[src/rtl/fpgapu_audio_stream.sv]
// APU sample back-end: IIR low-pass, fractional-rate decimation, width
// rescaling and a first-word-fall-through FIFO with sticky overflow.
module fpgapu_audio_stream #(
   parameter int CLOCK_FREQ  = 1_000_000,
   parameter int SAMPLE_RATE = 44_100,
   parameter int IN_WIDTH    = 9,
   parameter int OUT_WIDTH   = 8,
   parameter int LPF_SHIFT   = 0,
   parameter int FIFO_DEPTH  = 16
) (
   input  logic                        i_clk,
   input  logic                        i_rst,
   input  logic [IN_WIDTH-1:0]         i_sample,
   input  logic                        i_enable,
   output logic [OUT_WIDTH-1:0]        o_data,
   output logic                        o_valid,
   input  logic                        i_ready,
   output logic [$clog2(FIFO_DEPTH):0] o_level,
   output logic                        o_overflow,
   input  logic                        i_clear_overflow
);
   localparam int YW    = IN_WIDTH + LPF_SHIFT;
   localparam int ACC_W = $clog2(CLOCK_FREQ + SAMPLE_RATE + 1);
   localparam int AW    = $clog2(FIFO_DEPTH);
   localparam logic [ACC_W-1:0] C_RATE  = ACC_W'(SAMPLE_RATE);
   localparam logic [ACC_W-1:0] C_CLK   = ACC_W'(CLOCK_FREQ);
   localparam logic [AW:0]      C_DEPTH = (AW+1)'(FIFO_DEPTH);

   logic [YW-1:0]        r_y;
   logic [YW:0]          w_y_next;
   logic [IN_WIDTH-1:0]  w_f;
   logic [OUT_WIDTH-1:0] w_word;
   logic [ACC_W-1:0]     r_acc;
   logic [ACC_W-1:0]     w_acc_sum;
   logic                 w_tick;
   logic                 w_push;
   logic                 w_pop;
   logic [AW-1:0]        r_wr_ptr;
   logic [AW-1:0]        r_rd_ptr;
   logic [AW:0]          r_level;
   logic                 r_overflow;
   logic [OUT_WIDTH-1:0] r_mem [FIFO_DEPTH];

   // One extra bit keeps the subtract-then-add free of wrap; the result fits in YW bits.
   assign w_y_next = {1'b0, r_y} - ({1'b0, r_y} >> LPF_SHIFT) + (YW+1)'(i_sample);
   assign w_f      = IN_WIDTH'(r_y >> LPF_SHIFT);

   generate
      if (OUT_WIDTH <= IN_WIDTH) begin : g_narrow
         assign w_word = w_f[IN_WIDTH-1 -: OUT_WIDTH];
      end else begin : g_wide
         assign w_word = {w_f, {(OUT_WIDTH-IN_WIDTH){1'b0}}};
      end
   endgenerate

   assign w_acc_sum = r_acc + C_RATE;
   assign w_tick    = i_enable && (w_acc_sum >= C_CLK);

   assign o_valid    = (r_level != '0);
   assign w_pop      = o_valid && i_ready;
   assign w_push     = w_tick && ((r_level < C_DEPTH) || w_pop);
   assign o_level    = r_level;
   assign o_overflow = r_overflow;
   // Gating keeps stale memory off the bus while empty or in reset.
   assign o_data     = o_valid ? r_mem[r_rd_ptr] : '0;

   always_ff @(posedge i_clk or posedge i_rst) begin
      if (i_rst) begin
         r_y   <= '0;
         r_acc <= '0;
      end else if (i_enable) begin
         r_y   <= w_y_next[YW-1:0];
         r_acc <= w_tick ? (w_acc_sum - C_CLK) : w_acc_sum;
      end
   end

   always_ff @(posedge i_clk) begin
      if (w_push) r_mem[r_wr_ptr] <= w_word;
   end

   always_ff @(posedge i_clk or posedge i_rst) begin
      if (i_rst) begin
         r_wr_ptr   <= '0;
         r_rd_ptr   <= '0;
         r_level    <= '0;
         r_overflow <= 1'b0;
      end else begin
         if (w_push) r_wr_ptr <= r_wr_ptr + 1'b1;
         if (w_pop)  r_rd_ptr <= r_rd_ptr + 1'b1;
         case ({w_push, w_pop})
            2'b10:   r_level <= r_level + 1'b1;
            2'b01:   r_level <= r_level - 1'b1;
            default: r_level <= r_level;
         endcase
         if (w_tick && !w_push)  r_overflow <= 1'b1;
         else if (i_clear_overflow) r_overflow <= 1'b0;
      end
   end
endmodule

[config.mk]
export PLATFORM = asap7
export DESIGN_NAME = fpgapu_audio_stream
export DESIGN_NICKNAME = d
export VERILOG_FILES = /design/src/rtl/fpgapu_audio_stream.sv
export SDC_FILE = /design/constraint.sdc
export NUM_CORES = 1
export LEC_CHECK = 0
export ABC_CLOCK_PERIOD_IN_PS = 1585
export BUFFER_PORTS_ARGS = -buffer_cell BUFx2_ASAP7_75t_R
export CAP_MARGIN = 20
export CORE_MARGIN = 1.2
export CORE_UTILIZATION = 65
export CORNER = WC
export CTS_BUF_LIST = BUFx4_ASAP7_75t_R BUFx8_ASAP7_75t_R
export DETAILED_ROUTE_END_ITERATION = 8
export GPL_TIMING_DRIVEN = 0
export PLACE_DENSITY = 0.88
export SYNTH_ARGS = -nofsm -noshare
export SYNTH_HDL_FRONTEND = slang
export SYNTH_SLANG_ARGS = --single-unit
[constraint.sdc]
# times in ps, capacitances in fF
create_clock -name i_clk -period 1585 [get_ports i_clk]
set_clock_uncertainty 15 [all_clocks]
set_input_delay 317 -clock i_clk [delete_from_list [all_inputs] [get_ports i_clk]]
set_output_delay 317 -clock i_clk [all_outputs]
set_load 10 [all_outputs]
==> results.sh <==
export IMPL_syn_avg_cell_area_sq_um=0.1317
export IMPL_gp_congestion=0.5962
export IMPL_cp_required_ps=1253
export IMPL_crit_fanout=10
export IMPL_cts_buffers=17
export IMPL_place_hpwl_um=1883
export IMPL_finalMaxSlewViolations=0
export IMPL_multiInputGateArea_sq_um=61.82
export IMPL_reg2reg_from="r_acc[2]$_DFFE_PP0P_"
export IMPL_dieWidth_um=16.32
export IMPL_p_per_area_mw_per_mm2=3236
export IMPL_hp_class="register to register"
export IMPL_start_kind="register"
export IMPL_min_delay_start="r_acc[15]$_DFFE_PP0P_"
export IMPL_synth_cells=956
export IMPL_syn_cell_area_sq_um=125.9
export IMPL_final_cell_mix="NAND2x1, OA21x2, DFFHQNx1, INVx1, OA211x2"
export IMPL_clock_fmax_mhz=1044
export IMPL_synth_seq_cells=168
export IMPL_period_share_pct=60.43
export IMPL_criticalPathCategory="register to output pin"
export IMPL_ff_latch_area_sq_um=52.49
export IMPL_htree_levels=4
export IMPL_async_flop_share_pct=23.81
export IMPL_ys_types=38
export IMPL_fin_nets=1060
export IMPL_grt_total_usage_pct=12.13
export IMPL_avgViaCountPerCell=7.561
export IMPL_fin_util_pct=73.66
export IMPL_synthTopCellsByArea="DFFHQNx1, DFFASRHQNx1, OA21x2"
export IMPL_drtIter0Drc=185
export IMPL_cts_tree="done"
export IMPL_total_power_uw=444.9
export IMPL_worst_slew_pin_transition_ps=130.9
export IMPL_finalSetupViolCount=0
export IMPL_drive_above_1_share_pct=41.00
export IMPL_clockBufferDepth=2
export IMPL_synth_seq_area_share_pct=41.69
export IMPL_routed_wl_um=2620
export IMPL_synth_top_area_share_pct=29.64
export IMPL_crit_start="r_rd_ptr[0]$_DFFE_PP0P_"
export IMPL_grt_start_max_net_pins=18
export IMPL_stdcell_area_sq_um=137.5
export IMPL_grt_pass1_wl_um=4041
export IMPL_final_common_cell="NAND2x1"
export IMPL_grt_overflow=0
export IMPL_use_m3_pct=24.05
export IMPL_period_needed_ps=957.8
export IMPL_fill_cells=934
export IMPL_first_pass_iters=4
export IMPL_initial_core_util_pct=67.47
export IMPL_synth_warnings=1
export IMPL_grtUsagem2_pct=29.69
export IMPL_busiest_layer="M2"
export IMPL_placementRows=50
export IMPL_via_count=8741
export IMPL_peakVddDrop_mv=1.226
export IMPL_status="finished clean"
export IMPL_cp_end_kind="output pin"
export IMPL_n_antenna_cell=0
export IMPL_hold_violations=0
export IMPL_core_area_sq_um=186.6
export IMPL_synth_largest_area_cell="DFFHQNx1"
export IMPL_ctsRootBufferMaster="BUFx4"
export IMPL_cts_resized=0
export IMPL_setup_tns_ps=0
export IMPL_cts_hold_buf=0
export IMPL_grt_pass1_vias=7688
export IMPL_synthFlopType="DFFHQNx1"
export IMPL_rsz0062_at_grt="no"
export IMPL_drc=0
export IMPL_slew_headroom_pct=59.09
export IMPL_postCtsSetupBuffers=0
export IMPL_die_h_um=16.32
export IMPL_max_cap_viol_count=0
export IMPL_clock_latency_ps=123
export IMPL_place_area_sq_um=133.0
export IMPL_fin_hold_ws_ps=67.91
export IMPL_dieArea_sq_um=266.3
export IMPL_clk_pin_slew_ps=29
export IMPL_detail_route_antenna_nets=0
export IMPL_critPathArrivalTime_ps=626
export IMPL_portBuffers=27
export IMPL_clock_sinks=168
export IMPL_p_leak_nw=1573
export IMPL_ios=29
export IMPL_use_m4_pct=2.806
export IMPL_areaGrowthSynthToFinish_pct=9.183
export IMPL_wl_per_cell_um=2.266
## worst max-delay path: stages (launching register included)
cell and delay, ps:
DFFASRHQNx1 129, INVx1 55, BUFx2 59, OA211x2 63, OR3x1 47, OA211x2 57, OA21x2 40, BUFx2 54
## per-layer routing
layer / share of wire [%] / vias to the layer above / routed length, um
M1: - / 3304 / -
M5: 1.9 / 0 / 50
M3: 48 / 592 / 1268
M6: 0 / 0 / 0
M4: 12 / 55 / 324
M2: 37 / 4790 / 977
M7: 0 / - / 0
## path summary, 6_finish.rpt
kind                                      endpoint  slack (ps)  cells after the start
hold / removal               r_acc[15]$_DFFE_PP0P_          68                      1
hold reg to reg              r_acc[15]$_DFFE_PP0P_          68                      1
max in group asynchronous  r_rd_ptr[3]$_DFFE_PP0P_        1219                      4
setup / recovery                         o_data[6]         627                      7
min in group asynchronous     r_acc[4]$_DFFE_PP0P_         192                      2
setup reg to reg            o_level[3]$_DFFE_PP0P_         720                     15
## cell type report
cell class | instances | area share, %
tie cells | 40 | 1.273
clock buffers | 21 | 2.460
repair buffers | 29 | 1.750
flip-flops and latches | 168 | 38.18
multi-input cells | 613 | 44.97
inverters | 106 | 3.394
clock inverters | 11 | 0.8272
plain buffers | 68 | 5.027
well taps | 100 | 2.121
## power breakdown
| part | internal [mW] | switching (mW) |
|---|---|---|
| registers | 0.130 | 0.0178 |
| logic | 0.102 | 0.122 |
| clock network | 0.0346 | 0.0365 |
| total | 0.267 | 0.177 |
## cell usage after synthesis, drive strengths merged (21+ instances only)
cell and number:
OA211 72, DFFASRHQN 40, OR4 21, OR2 48, XNOR2 21, NAND2 161
DFFHQN 128, AO21 23, OR3 36, OA21 147, INV 106, BUF 68
## sequential cells by signal, summed over array words and instances (netlist names)
name and count:
r_mem 128, r_acc 18, r_y 8, o_level 5, r_rd_ptr 4, r_wr_ptr 4, o_overflow 1
## through the flow
step / std cells / setup slack, ps
floorplan: 995 / 765.5
global placement: 1122 / 700.7
detailed placement: 1124 / 691.0
CTS: 1156 / 630.8
global route: 1156 / 613.2
finish: 1156 / 627.2
## cell families after synthesis
| logic type | Yosys count | synth area share, % |
|---|---|---|
| AOI/OAI and AO/OA | 261 | 22.14 |
| adders and majority gates | 3 | 0.4863 |
| and+or+nand+nor | 325 | 23.39 |
| buffers and inverters | 174 | 9.182 |
| other | 1 | 0.03474 |
| DFF | 168 | 41.69 |
| xor gates and xnor gates | 24 | 3.080 |
Note: power is estimated with default switching activity, not from simulation.
